--- config.mk ---
export PLATFORM = ihp-sg13g2
export DESIGN_NAME = surf_cin_decoder
export DESIGN_NICKNAME = d
export VERILOG_FILES = /design/src/rtl/surf_cin_decoder.sv
export SDC_FILE = /design/constraint.sdc
export NUM_CORES = 1
export LEC_CHECK = 0
export ABC_AREA = 1
export BUFFER_PORTS_ARGS = -buffer_cell sg13g2_buf_2
export CORE_MARGIN = 24
export CORE_UTILIZATION = 31
export CTS_BUF_LIST = sg13g2_buf_16
export DETAILED_ROUTE_END_ITERATION = 10
export PLACE_DENSITY = 0.58
export SLEW_MARGIN = 5
export SYNTH_ARGS = -nofsm -noshare
export SYNTH_HDL_FRONTEND = slang
export SYNTH_SLANG_ARGS = --single-unit
--- constraint.sdc ---
create_clock -name sysclk_i -period 1.1 [get_ports sysclk_i]
set_input_delay 0.055 -clock sysclk_i [delete_from_list [all_inputs] [get_ports sysclk_i]]
set_output_delay 0.055 -clock sysclk_i [all_outputs]
set_load 0.005 [all_outputs]
--- src/rtl/surf_cin_decoder.sv ---
// SURF CIN receiver: aligns the 4-bit ISERDES nibble stream to 32-bit command
// words by hunting for the training word, slipping the ISERDES when it is not found.
module surf_cin_decoder #(
  parameter logic [31:0] TRAIN_SEQUENCE = 32'hA55A6996,
  parameter int          LOCK_COUNT     = 8,
  parameter int          BITSLIP_WAIT   = 3,
  parameter int          HUNT_LIMIT     = 16
) (
  input  logic        sysclk_i,
  input  logic        rst_i,
  input  logic [3:0]  cin_data_i,
  input  logic        relock_i,
  output logic        bitslip_o,
  output logic        locked_o,
  output logic [31:0] command_o,
  output logic        command_valid_o,
  output logic        train_o,
  output logic        sync_o,
  output logic [2:0]  bitslip_count_o
);

  typedef enum logic [1:0] {HUNT, SLIPWAIT, VERIFY, LOCKED} state_t;

  localparam logic [7:0] HUNT_LAST = 8'(HUNT_LIMIT - 1);
  localparam logic [3:0] WAIT_LAST = 4'(BITSLIP_WAIT);
  localparam logic [3:0] LOCK_LAST = 4'(LOCK_COUNT);

  state_t      state, state_nxt;
  logic [31:0] shreg;
  logic [7:0]  hunt_tmr, hunt_tmr_nxt;
  logic [3:0]  wait_cnt, wait_cnt_nxt;
  logic [3:0]  match_cnt, match_cnt_nxt;
  logic [2:0]  phase, phase_nxt;
  logic        slip_nxt, locked_nxt, cv_nxt, train_nxt, sync_nxt;
  logic [2:0]  slip_cnt_nxt;
  logic [31:0] command_nxt;
  logic        match;

  assign match = (shreg == TRAIN_SEQUENCE);

  always_ff @(posedge sysclk_i) begin
    if (rst_i) begin
      state           <= HUNT;
      shreg           <= '0;
      hunt_tmr        <= '0;
      wait_cnt        <= '0;
      match_cnt       <= '0;
      phase           <= '0;
      bitslip_o       <= 1'b0;
      bitslip_count_o <= '0;
      locked_o        <= 1'b0;
      command_o       <= '0;
      command_valid_o <= 1'b0;
      train_o         <= 1'b0;
      sync_o          <= 1'b0;
    end else begin
      state           <= state_nxt;
      shreg           <= {shreg[27:0], cin_data_i};
      hunt_tmr        <= hunt_tmr_nxt;
      wait_cnt        <= wait_cnt_nxt;
      match_cnt       <= match_cnt_nxt;
      phase           <= phase_nxt;
      bitslip_o       <= slip_nxt;
      bitslip_count_o <= slip_cnt_nxt;
      locked_o        <= locked_nxt;
      command_o       <= command_nxt;
      command_valid_o <= cv_nxt;
      train_o         <= train_nxt;
      sync_o          <= sync_nxt;
    end
  end

  always_comb begin
    state_nxt     = state;
    hunt_tmr_nxt  = hunt_tmr;
    wait_cnt_nxt  = wait_cnt;
    match_cnt_nxt = match_cnt;
    phase_nxt     = phase;
    slip_nxt      = 1'b0;
    slip_cnt_nxt  = bitslip_count_o;
    locked_nxt    = locked_o;
    command_nxt   = command_o;
    cv_nxt        = 1'b0;
    train_nxt     = 1'b0;
    sync_nxt      = 1'b0;

    case (state)
      HUNT: begin
        hunt_tmr_nxt = hunt_tmr + 8'd1;
        if (match) begin
          // this cycle is word boundary 0, so the next one is phase 1
          state_nxt     = VERIFY;
          phase_nxt     = 3'd1;
          match_cnt_nxt = 4'd1;
          hunt_tmr_nxt  = '0;
        end else if (hunt_tmr == HUNT_LAST) begin
          state_nxt    = SLIPWAIT;
          slip_nxt     = 1'b1;
          slip_cnt_nxt = bitslip_count_o + 3'd1;
          hunt_tmr_nxt = '0;
          wait_cnt_nxt = '0;
        end
      end
      SLIPWAIT: begin
        // pulse cycle plus BITSLIP_WAIT idle cycles before hunting again
        if (wait_cnt == WAIT_LAST) begin
          state_nxt    = HUNT;
          hunt_tmr_nxt = '0;
        end else begin
          wait_cnt_nxt = wait_cnt + 4'd1;
        end
      end
      VERIFY: begin
        phase_nxt = phase + 3'd1;
        if (phase == 3'd0) begin
          if (match) begin
            match_cnt_nxt = match_cnt + 4'd1;
            if (match_cnt + 4'd1 == LOCK_LAST) begin
              state_nxt  = LOCKED;
              locked_nxt = 1'b1;
            end
          end else begin
            state_nxt     = HUNT;
            hunt_tmr_nxt  = '0;
            match_cnt_nxt = '0;
          end
        end
      end
      LOCKED: begin
        phase_nxt = phase + 3'd1;
        if (phase == 3'd0) begin
          sync_nxt = 1'b1;
          if (match) begin
            train_nxt = 1'b1;
          end else begin
            cv_nxt      = 1'b1;
            command_nxt = shreg;
          end
        end
      end
      default: state_nxt = HUNT;
    endcase

    // relock drops everything except the last command word
    if (relock_i) begin
      state_nxt     = HUNT;
      hunt_tmr_nxt  = '0;
      wait_cnt_nxt  = '0;
      match_cnt_nxt = '0;
      phase_nxt     = '0;
      slip_nxt      = 1'b0;
      slip_cnt_nxt  = '0;
      locked_nxt    = 1'b0;
      command_nxt   = command_o;
      cv_nxt        = 1'b0;
      train_nxt     = 1'b0;
      sync_nxt      = 1'b0;
    end
  end

endmodule

==> Yosys cells after proc, flatten, opt, wreduce, memory -nomap -nowiden <==
Cells that the tools add are included.
{ "op_classes": {"n_addsub": 5, "eq_ne": 16, "n_mux": 27, "n_bitwise": 5, "reduce_logical": 19} }
{ "ops": {"columns": ["op", "count"], "rows": [
  ["two-way mux 8 bit", 5],
  ["== test 32 bit, second input constant", 1],
  ["two-way mux 4 bit", 6],
  ["case mux 8 bit (3 select lines)", 1],
  ["case mux 4 bit (2 select lines)", 2],
  ["AND reduction 4 bit", 4],
  ["inequality test 2 bit, second input constant", 7],
  ["two-way mux 2 bit", 6],
  ["adder 4 x 1 -> 4 bit, second input constant", 2],
  ["adder 8 x 1 -> 8 bit, second input constant", 1],
  ["== test 8 x 4 -> 1 bit, second input constant", 1],
  ["OR reduction 4 bit", 2],
  ["adder 3 x 1 -> 3 bit, second input constant", 2],
  ["inequality test 3 bit, second input constant", 2],
  ["case mux 2 bit (3 select lines)", 1],
  ["case mux 3 bit (2 select lines)", 1],
  ["AND reduction 3 bit", 2],
  ["nonzero test 2 bit", 3],
  ["inverter 1 bit", 5],
  ["AND reduction 5 bit", 1],
  ["== test 2 bit, second input constant", 2],
  ["== test 4 x 2 -> 1 bit, second input constant", 1],
  ["== test 4 bit, second input constant", 1],
  ["two-way mux 1 bit", 4],
  ["other kinds (8)", 9]
]} }
{ "totals": {"register_bits": 93, "in_bits": 7, "output_inout_bits": 40, "word_cells": 85} }

==> Depth between registers and ports, before layout <==
Gate-level depths: netlist (run 1).
{ "logic_depth": {"word_depth": 6, "mapped_depth": 12, "ltp_nobuf": 12} }

==> Worst setup path after synthesis (run 1) <==
OpenSTA, ideal clock, no wires.
{ "synth_path": {"path_type": "flip-flop to flip-flop", "from": "reg shreg[26]", "to": "reg hunt_tmr[6]", "t_arrival_ns": 0.940, "t_required_ns": 0.974, "path_slack_ns": 0.034, "path_stages_with_launch": 11, "n_path_buf": 0, "path_cell_list": "dfrbpq_1 > nand2_1 > nor2_2 > nand2_2 > nor2_2 > nand3_1 > nand2_2 > inv_4 > nand2_2 > nand2_2 > nor3_2"} }
{ "synth_between": {"elab_chain_cells": 3, "word_cells_on_any_way": 5, "cone_classes": "eq/ne (2); mux (2); reduce/logical (1)"} }
{ "synth_lines": {"columns": ["element", "line_no", "rtl"], "rows": [
  ["start, declared", "29", "logic [31:0] shreg;"],
  ["start signal, assigned", "58", "shreg <= {shreg[27:0], cin_data_i};"],
  ["== test 32 bit *", "39", "assign match = (shreg == TRAIN_SEQUENCE);"],
  ["two-way mux 8 bit / inequality test 2 bit (equally long branches)", null, null],
  ["case mux 8 bit (3 select lines) / AND reduction 4 bit (equally long branches)", null, null],
  ["end signal, assigned", "59", "hunt_tmr <= hunt_tmr_nxt;"],
  ["end, declared", "30", "logic [7:0] hunt_tmr, hunt_tmr_nxt;"]
]} }
Mark *: on every way between the ends. The rest lies on a longest branch, timed or not.
A chain may end at the register's enable or synchronous reset.

==> Worst setup path in the final report (run 1) <==
{ "layout_path": {"from": "reg shreg[25]", "to": "reg match_cnt[2]"} }
{ "layout_between": {"elab_chain_cells": 4, "word_cells_on_any_way": 6, "cone_classes": "eq/ne (2); mux (3); reduce/logical (1)"} }
{ "layout_lines": {"columns": ["element", "line_no", "rtl"], "rows": [
  ["== test 32 bit *", "39", null],
  ["two-way mux 4 bit", "116", "if (match) begin"],
  ["two-way mux 4 bit", "115", "if (phase == 3'd0) begin"],
  ["case mux 4 bit (2 select lines)", "87", "case (state)"],
  ["end signal, assigned", "61", "match_cnt <= match_cnt_nxt;"],
  ["end, declared", "32", "logic [3:0] match_cnt, match_cnt_nxt;"]
]} }
Mark *: on every way between the ends. The rest lies on a longest branch, timed or not. The select of a mux whose other input is x is not followed.

==> results of run 1 <==
-- power by group through the flow --
stage / sequential [mW] / combinational (mW) / clock, mW
after CTS: 4.62 / 0.186 / 3.34
final: 4.63 / 0.193 / 3.27
after global placement: 4.66 / 0.164 / 0
after detailed placement: 4.66 / 0.165 / 0
after floorplan: 4.66 / 0.103 / 0
after global routing: 4.62 / 0.221 / 3.47
-- cell type report --
type | instances | area, sq um | share of cell area, %
clock buffer | 17 | 771 | 6.82
clock inverter | 3 | 16.3 | 0.144
inverter | 73 | 501 | 4.43
multi-input combinational | 276 | 2660 | 23.5
sequential | 93 | 4580 | 40.5
tie | 93 | 675 | 5.97
timing repair buffer | 213 | 2100 | 18.6
-- timing repair --
action / CTS / global route
hold buffers: 5 / 0
endpoints found under the hold margin: 5 / 0
resized for setup: 65 / 40
setup endpoints to repair: 53 / 60
setup buffers: 26 / 13
pin swaps: 27 / 23
gates cloned: 0 / 0
-- flip-flops by register name (all words and copies together), names as in the netlist --
register	flops
sync_o	1
command_o	32
wait_cnt	4
hunt_tmr	8
locked_o	1
train_o	1
command_valid_o	1
phase	3
bitslip_count_o	3
match_cnt	4
state	2
bitslip_o	1
shreg	32
-- placed cells by master, fill, tap and decap left out, types with 2 or more instances in the layout --
cell type and n:
nor2b_1 23, nor2_2 23, xnor2_1 3, nor3_2 5
dfrbpq_1 77, nand4_1 5, a21oi_2 10, a21oi_1 40
buf_16 23, buf_4 2, a22oi_1 2, inv_2 12
nor2_1 34, or2_1 2, nand2_1 27, nor3_1 6
buf_8 10, nand3b_1 3, nor2b_2 5, inv_1 49
buf_1 133, dfrbpq_2 16, buf_2 57, o21ai_1 42
dlygate4sd3_1 5, nand2_2 32, nand3_1 9, tiehi 93
inv_4 15
-- stage by stage --
step	total power [mW]	cells	TNS (ps)	utilization, %
2_1_floorplan	4.76	551	0	-
3_3_place_gp	4.82	705	-2990	40.3
3_5_place_dp	4.82	705	-4630	40.3
4_1_cts	8.15	756	-2070	46.4
5_1_grt	8.32	768	-8590	47.7
6_report	8.09	768	-4430	47.7
-- critical path, cell delays in order, from the launching register on --
cell and delay, ps:
dfrbpq_2 190, inv_4 30, nand2_2 60, nor2_2 60, nand2_2 60, nor2_2 80
buf_1 90, nand2_2 90, buf_2 100, nand2_2 40, nand2b_2 80, buf_1 80
buf_1 70, a21oi_2 50, nor3_1 40
-- cells by family after synthesis --
family / Yosys count
AO/OA/AOI/OAI: 95
XOR/XNOR: 4
buffers and inverters: 89
flip-flops: 93
other: 1
AND/OR/NAND/NOR: 177
-- routing by layer --
layer | global-route usage (%) | share of wire [%]
Metal2 | 12.3 | 57
Metal3 | 7.30 | 42
Metal4 | 0.0209 | 1.4
Metal5 | 0 | 0
-- final timing paths --
check,startpoint,to,slack (ps),depth (start not counted)
max reg2reg,shreg[25],match_cnt[2],-130,14
max,shreg[25],match_cnt[2],-130,14
min reg2reg,shreg[9],shreg[13],280,2
min,relock_i,sync_o,150,5
==> summary.md, run 1 <==
| Metric | Value |
|---|---|
| Status | complete, but fails checks |
| Failing checks | max-fanout violations, negative setup slack |
| Area fraction of the dominant cell type after synthesis | about three fifths |
| Hold Path Class | in2reg |
| Pre-CTS setup slack | -151 ps |
| Yosys top cell by area | dfrbpq_1 |
| # H-tree levels | 4 |
| Clock sink count | 93 |
| Initial Utilization | between 30% and 40% |
| Slew HR | about nine tenths |
| Top-count cell post-synth | dfrbpq_1 |
| Die area | between 40,000 and 50,000 sq um |
| Placer Congestion | slightly below 0.5 |
| Post-DP HPWL | 10.8 mm |
| Synth area leaders | dfrbpq_1 59%, a21oi_1 5.9%, o21ai_1 5.0% |
| Worst clock skew | between 5 and 6 ps |
| Max FO, Critical Path | 5 |
| Vias per cell | about 4.7 |
| Antenna cells | 0 |
| Post-DP Area | 9570 sq um |
| Core Region | 23,700 sq um |
| Final instance area | about 11,000 sq um |
| Cells after synthesis | around 460 |
| Area delta synth->final | 47.2% |
| Std cell rows | 40 |
| Largest family of logic cells by synthesized area | simple AND/OR/NAND/NOR gates |
| Metal4 wire len | 200 um |
| Drt drc | 0 |
| Clock Tree Buf Depth | 2 |
| Largest net degree at the start of global routing | 17 |
| Syn avg cell area | 16.7 sq um |
| Least-Margin Pin Slew | 219 ps |
| Grt ovf | 0 |
| CP Data Required Time | roughly 1200 ps |
| Reg clk slew, reported paths | around 20 ps |
| PortBufs | 46 |
| Die H | slightly above 200 um |
| Initial antenna violation count | 0 |
| P_int | 6.92 mW |
| Total Routing Usage GR | 4.76% |
| Initial DRC Count | 170 |
| Chip Width | a little over 200 um |
| Max Freq | 0.813 GHz |
| Post-synthesis simple-gate area fraction | slightly above 20% |
| Compound-Gate Fraction of Synth Area | between 10% and 20% |
| List of most frequent post-synthesis cells | 93 x dfrbpq_1, 52 x inv_1, 50 x a21oi_1 |
| # IOs | 47 |
| Vias | approximately 3,600 |
| CTS tree | built |
| Sequential share of power | 57.2% |
| Switch share | between 10 and 15% |
| Metal3 WL | between 5 and 6 mm |
| Post-synthesis sequential area ratio | 59.3% |
| Commonest register cell after synthesis | dfrbpq_1 |
| Ys Warns | 1 |
| Leakage | 847 nW |
| Routed WL | approximately 14 mm |
| Pins over their fanout limit | 1 |
| Num CTS Buffers | 17 |
| Root Buffer | buf_16 |
| Nets | slightly below 800 |
| # setup viols final | 57 |
| Peak VDD IR | roughly 0.013 V |
| Power Density | 715 nW/um^2 |
| Post-synthesis mux area share | 0% |
| Number of global-route vias before repair | between 3,000 and 4,000 |
| RSZ-0062 raised after global routing | true |
| WP data arrival | 1330 ps |
| Synthesized area | 7680 sq um |
| Yosys reg bits | 93 |
| Critical Path End Type | flop |
| Final min period | around 1200 ps |
| Distinct cells, synth | 30 |
| First-pass GRT wire length | 22.8 mm |
| P_sw | 1.17 mW |
| Clk pwr share | about two fifths |
| Fillcell total | between 1,000 and 1,500 |
| Final WS setup | -130 ps |
| Final hold vios | 0 |
| Clk Latency, worst-skew pair | between 200 and 250 ps |
| Xor/xnor share of the synthesized area | less than 1% |
| Final Max Slew Viols | 0 |
| Crit path kind | reg2reg |
| Hold_ws | 148 ps |
| Wire length per cell | about 19 um |
| DRT Pass-1 Iters | 4 |
| Tcrit/Tclk final | 112% |
| Post-DRT Antenna Nets | 0 |
| Logic pwr share | about 2.4% |
| Worst Setup Start Kind | flop |
| Share of layout cells above drive strength 1 | 27.5% |
| Wl on Metal2 | slightly above 8 mm |
| Max-Cap Viols | 0 |
| # Taps | 0 |
(Power assumes the default switching activity.)
==> inputs of run 2 (changes only) <==
--- a/config.mk
+++ b/config.mk
@@ -9,7 +9,6 @@
 export BUFFER_PORTS_ARGS = -buffer_cell sg13g2_buf_2
 export CORE_MARGIN = 24
 export CORE_UTILIZATION = 31
-export CTS_BUF_LIST = sg13g2_buf_16
 export DETAILED_ROUTE_END_ITERATION = 10
 export PLACE_DENSITY = 0.58
 export SLEW_MARGIN = 5
==> run 2 against run 1 <==
Effect of this change:
- the flow still finishes with violations (max-fanout violations, negative setup slack)
- wire length decreased by 0.87%
- first-iteration DRC count decreased by 2.9%
- count of clock-buffer cells in the layout unchanged
- critical path type unchanged
- critical endpoint is now command_o[2]
- highest routed layer unchanged
==> summary.md, run 2 (same netlist as run 1, synthesis figures left out) <==
| Metric | Value |
|---|---|
| Nets | 760 (was 774) |
| CP Data Required Time | 1270 ps (was 1200 ps) |
| Peak VDD IR | 0.0163 V (was 0.0134 V) |
| Num CTS Buffers | 17 (unchanged) |
| Std cell rows | 40 (unchanged) |
| Area delta synth->final | 44.8% (was 47.2%) |
| Total Routing Usage GR | 4.72% (was 4.76%) |
| Crit-path slowest cell | dfrbpq_2 (unchanged) |
| Post-DP Area | 9570 sq um (unchanged) |
| # IOs | 47 (unchanged) |
| CP cell instances | inv_4 > nand2_2 > nor2_2 > nand2_2 > nor2_2 > buf_1 > nand2_2 > nand2_2 > buf_8 > buf_16 > o21ai_1 > a21oi_1 (was inv_4 > nand2_2 > nor2_2 > nand2_2 > nor2_2 > buf_1 > nand2_2 > buf_2 > nand2_2 > nand2b_2 > buf_1 > buf_1 > a21oi_2 > nor3_1) |
| Antenna cells | 0 (unchanged) |
| Chip Width | 205 um (unchanged) |
| Power Density | 722 nW/um^2 (was 715 nW/um^2) |
| # H-tree levels | 4 (unchanged) |
| P_int | 6.86 mW (was 6.92 mW) |
| Final hold vios | 0 (unchanged) |
| Drt drc | 0 (unchanged) |
| Die H | 205 um (unchanged) |
| Initial DRC Count | 165 (was 170) |
| Grt ovf | 0 (unchanged) |
| Vias | 3,549 (was 3,585) |
| Critical Path End Type | flop (unchanged) |
| Worst Setup Start Kind | flop (unchanged) |
| # setup viols final | 56 (was 57) |
| Leading cell type in the layout, fill and taps excluded | buf_1 (unchanged) |
| Least-Margin Pin Slew | 224 ps (was 219 ps) |
| Top flop regs | command_o: 32 flops, shreg: 32 flops, hunt_tmr: 8 flops (unchanged) |
| Post-DRT Antenna Nets | 0 (unchanged) |
| Root Buffer | buf_8 (was buf_16) |
| RSZ-0062 raised after global routing | true (unchanged) |
| Max Freq | 0.814 GHz (was 0.813 GHz) |
| Max FO, Critical Path | 7 (was 5) |
| Clock sink count | 93 (unchanged) |
| P_sw | 1.17 mW (about the same) |
| Die area | 42,200 sq um (unchanged) |
| Failing checks | max-fanout violations, negative setup slack (unchanged) |
| Final WS setup | -128 ps (was -130 ps) |
| WP data arrival | 1400 ps (was 1330 ps) |
| Wire length per cell | 18.8 um (was 18.6 um) |
| Crit path kind | reg2reg (unchanged) |
| Routed WL | 14.2 mm (was 14.3 mm) |
| Clk Latency, worst-skew pair | 300 ps (was 220 ps) |
| Number of global-route vias before repair | 3,762 (was 3,782) |
| Share of layout cells above drive strength 1 | 24.1% (was 27.5%) |
| Worst clock skew | 6.56 ps (was 5.23 ps) |
| First-pass GRT wire length | 22.6 mm (was 22.8 mm) |
| Placer Congestion | 0.485 (unchanged) |
| # placed instances | 705 (unchanged) |
| PortBufs | 46 (unchanged) |
| Final Max Slew Viols | 0 (unchanged) |
| Tcrit/Tclk final | 112% (about the same) |
| # Taps | 0 (unchanged) |
| Pre-CTS setup slack | -151 ps (unchanged) |
| CP dominant cell by count | nand2_2 (unchanged) |
| Status | complete, but fails checks (unchanged) |
| DRT Pass-1 Iters | 4 (unchanged) |
| Clk pwr share | 40.2% (was 40.4%) |
| Initial antenna violation count | 0 (unchanged) |
| Max-Cap Viols | 0 (unchanged) |
| Reg clk slew, reported paths | 30 ps (was 20 ps) |
| Finished Layout Cells | 754 (was 768) |
| CTS tree | built (unchanged) |
| Vias per cell | 4.71 (was 4.67) |
| Pins over their fanout limit | 1 (unchanged) |
| Post-DP HPWL | 10.8 mm (unchanged) |
| Most frequent cells in the layout | 130 x buf_1, 93 x tiehi, 82 x dfrbpq_1, 51 x inv_1, 49 x buf_2 (was 133 x buf_1, 93 x tiehi, 77 x dfrbpq_1, 57 x buf_2, 49 x inv_1) |
| Final Power | 8.03 mW (was 8.09 mW) |
| Leakage | 853 nW (was 847 nW) |
| Switch share | 14.6% (was 14.5%) |
| Sequential share of power | 57.5% (was 57.2%) |
| Final min period | 1230 ps (about the same) |
| Largest net degree at the start of global routing | 17 (unchanged) |
| Hold Path Class | in2reg (unchanged) |
| Final instance area | 11,100 sq um (was 11,300 sq um) |
| Slew HR | 91.1% (was 91.3%) |
| Clock Tree Buf Depth | 2 (unchanged) |
| Core Region | 23,700 sq um (unchanged) |
| Logic pwr share | 2.3% (was 2.4%) |
| Initial Utilization | 32.4% (unchanged) |
| Slowest stage delay, CP | 190 ps (about the same) |
-- run 2: critical path, delay by kind of cell, from the launching register on --
kind,cells,cell delay (ps)
flip-flops,1,190
AND/OR/NAND/NOR,6,430
buffers and inverters,4,310
AO/OA/AOI/OAI,2,180
-- run 2: layer usage --
| layer | global-route usage, % | vias to the layer above | part of all wire [%] | wire length, um |
|---|---|---|---|---|
| Metal3 | 7.26 | 27 | 41 | 5870 |
| Metal5 | 0 | - | 0 | 0 |
| Metal2 | 12.1 | 1498 | 58 | 8170 |
| Metal4 | 0 | 0 | 0.98 | 139 |
| Metal1 | - | 2024 | - | - |
-- run 2: stage by stage --
| stage | setup TNS, ps | utilization [%] | hold WS [ps] |
|---|---|---|---|
| floorplan | 0 | - | 145 |
| global placement | -2990 | 40.3 | 213 |
| detailed placement | -4630 | 40.3 | 212 |
| CTS | -1620 | 45.9 | 64.5 |
| global route | -8830 | 46.9 | 69.6 |
| finish | -3830 | 46.9 | 69.9 |
-- run 2: what timing repair did --
| item | 4_1_cts | 5_1_grt |
|---|---|---|
| pin swaps | 14 | 17 |
| endpoints found under the hold margin | 5 | 0 |
| setup endpoints to repair | 54 | 59 |
| resized for setup | 55 | 23 |
| setup buffers | 20 | 10 |
| hold buffers | 5 | 0 |
-- run 2: area by class of cell --
class | count | area, sq um
Clock buffer | 17 | 749
Clock inverter | 3 | 16.3
Fill cell | 1426 | 12600
Inverter | 73 | 494
Multi-Input combinational cell | 276 | 2620
Sequential cell | 93 | 4580
Tie cell | 93 | 675
Timing Repair Buffer | 199 | 2000
-- run 2: worst paths after layout --
kind | to | slack, ps | depth (start not counted) | from
worst max-delay path | command_o[2] | -130 | 12 | shreg[25]
worst min-delay path | sync_o | 70 | 5 | relock_i
worst max register to register | command_o[2] | -130 | 12 | shreg[25]
worst min register to register | shreg[13] | 280 | 2 | shreg[9]
-- run 2: power by group through the flow --
stage               logic [mW]  clock network, mW  registers, mW
global placement         0.164                  0           4.66
finish                   0.187               3.23           4.62
floorplan                0.103                  0           4.66
detailed placement       0.165                  0           4.66
global route             0.214               3.44           4.62
CTS                      0.181               3.30           4.62
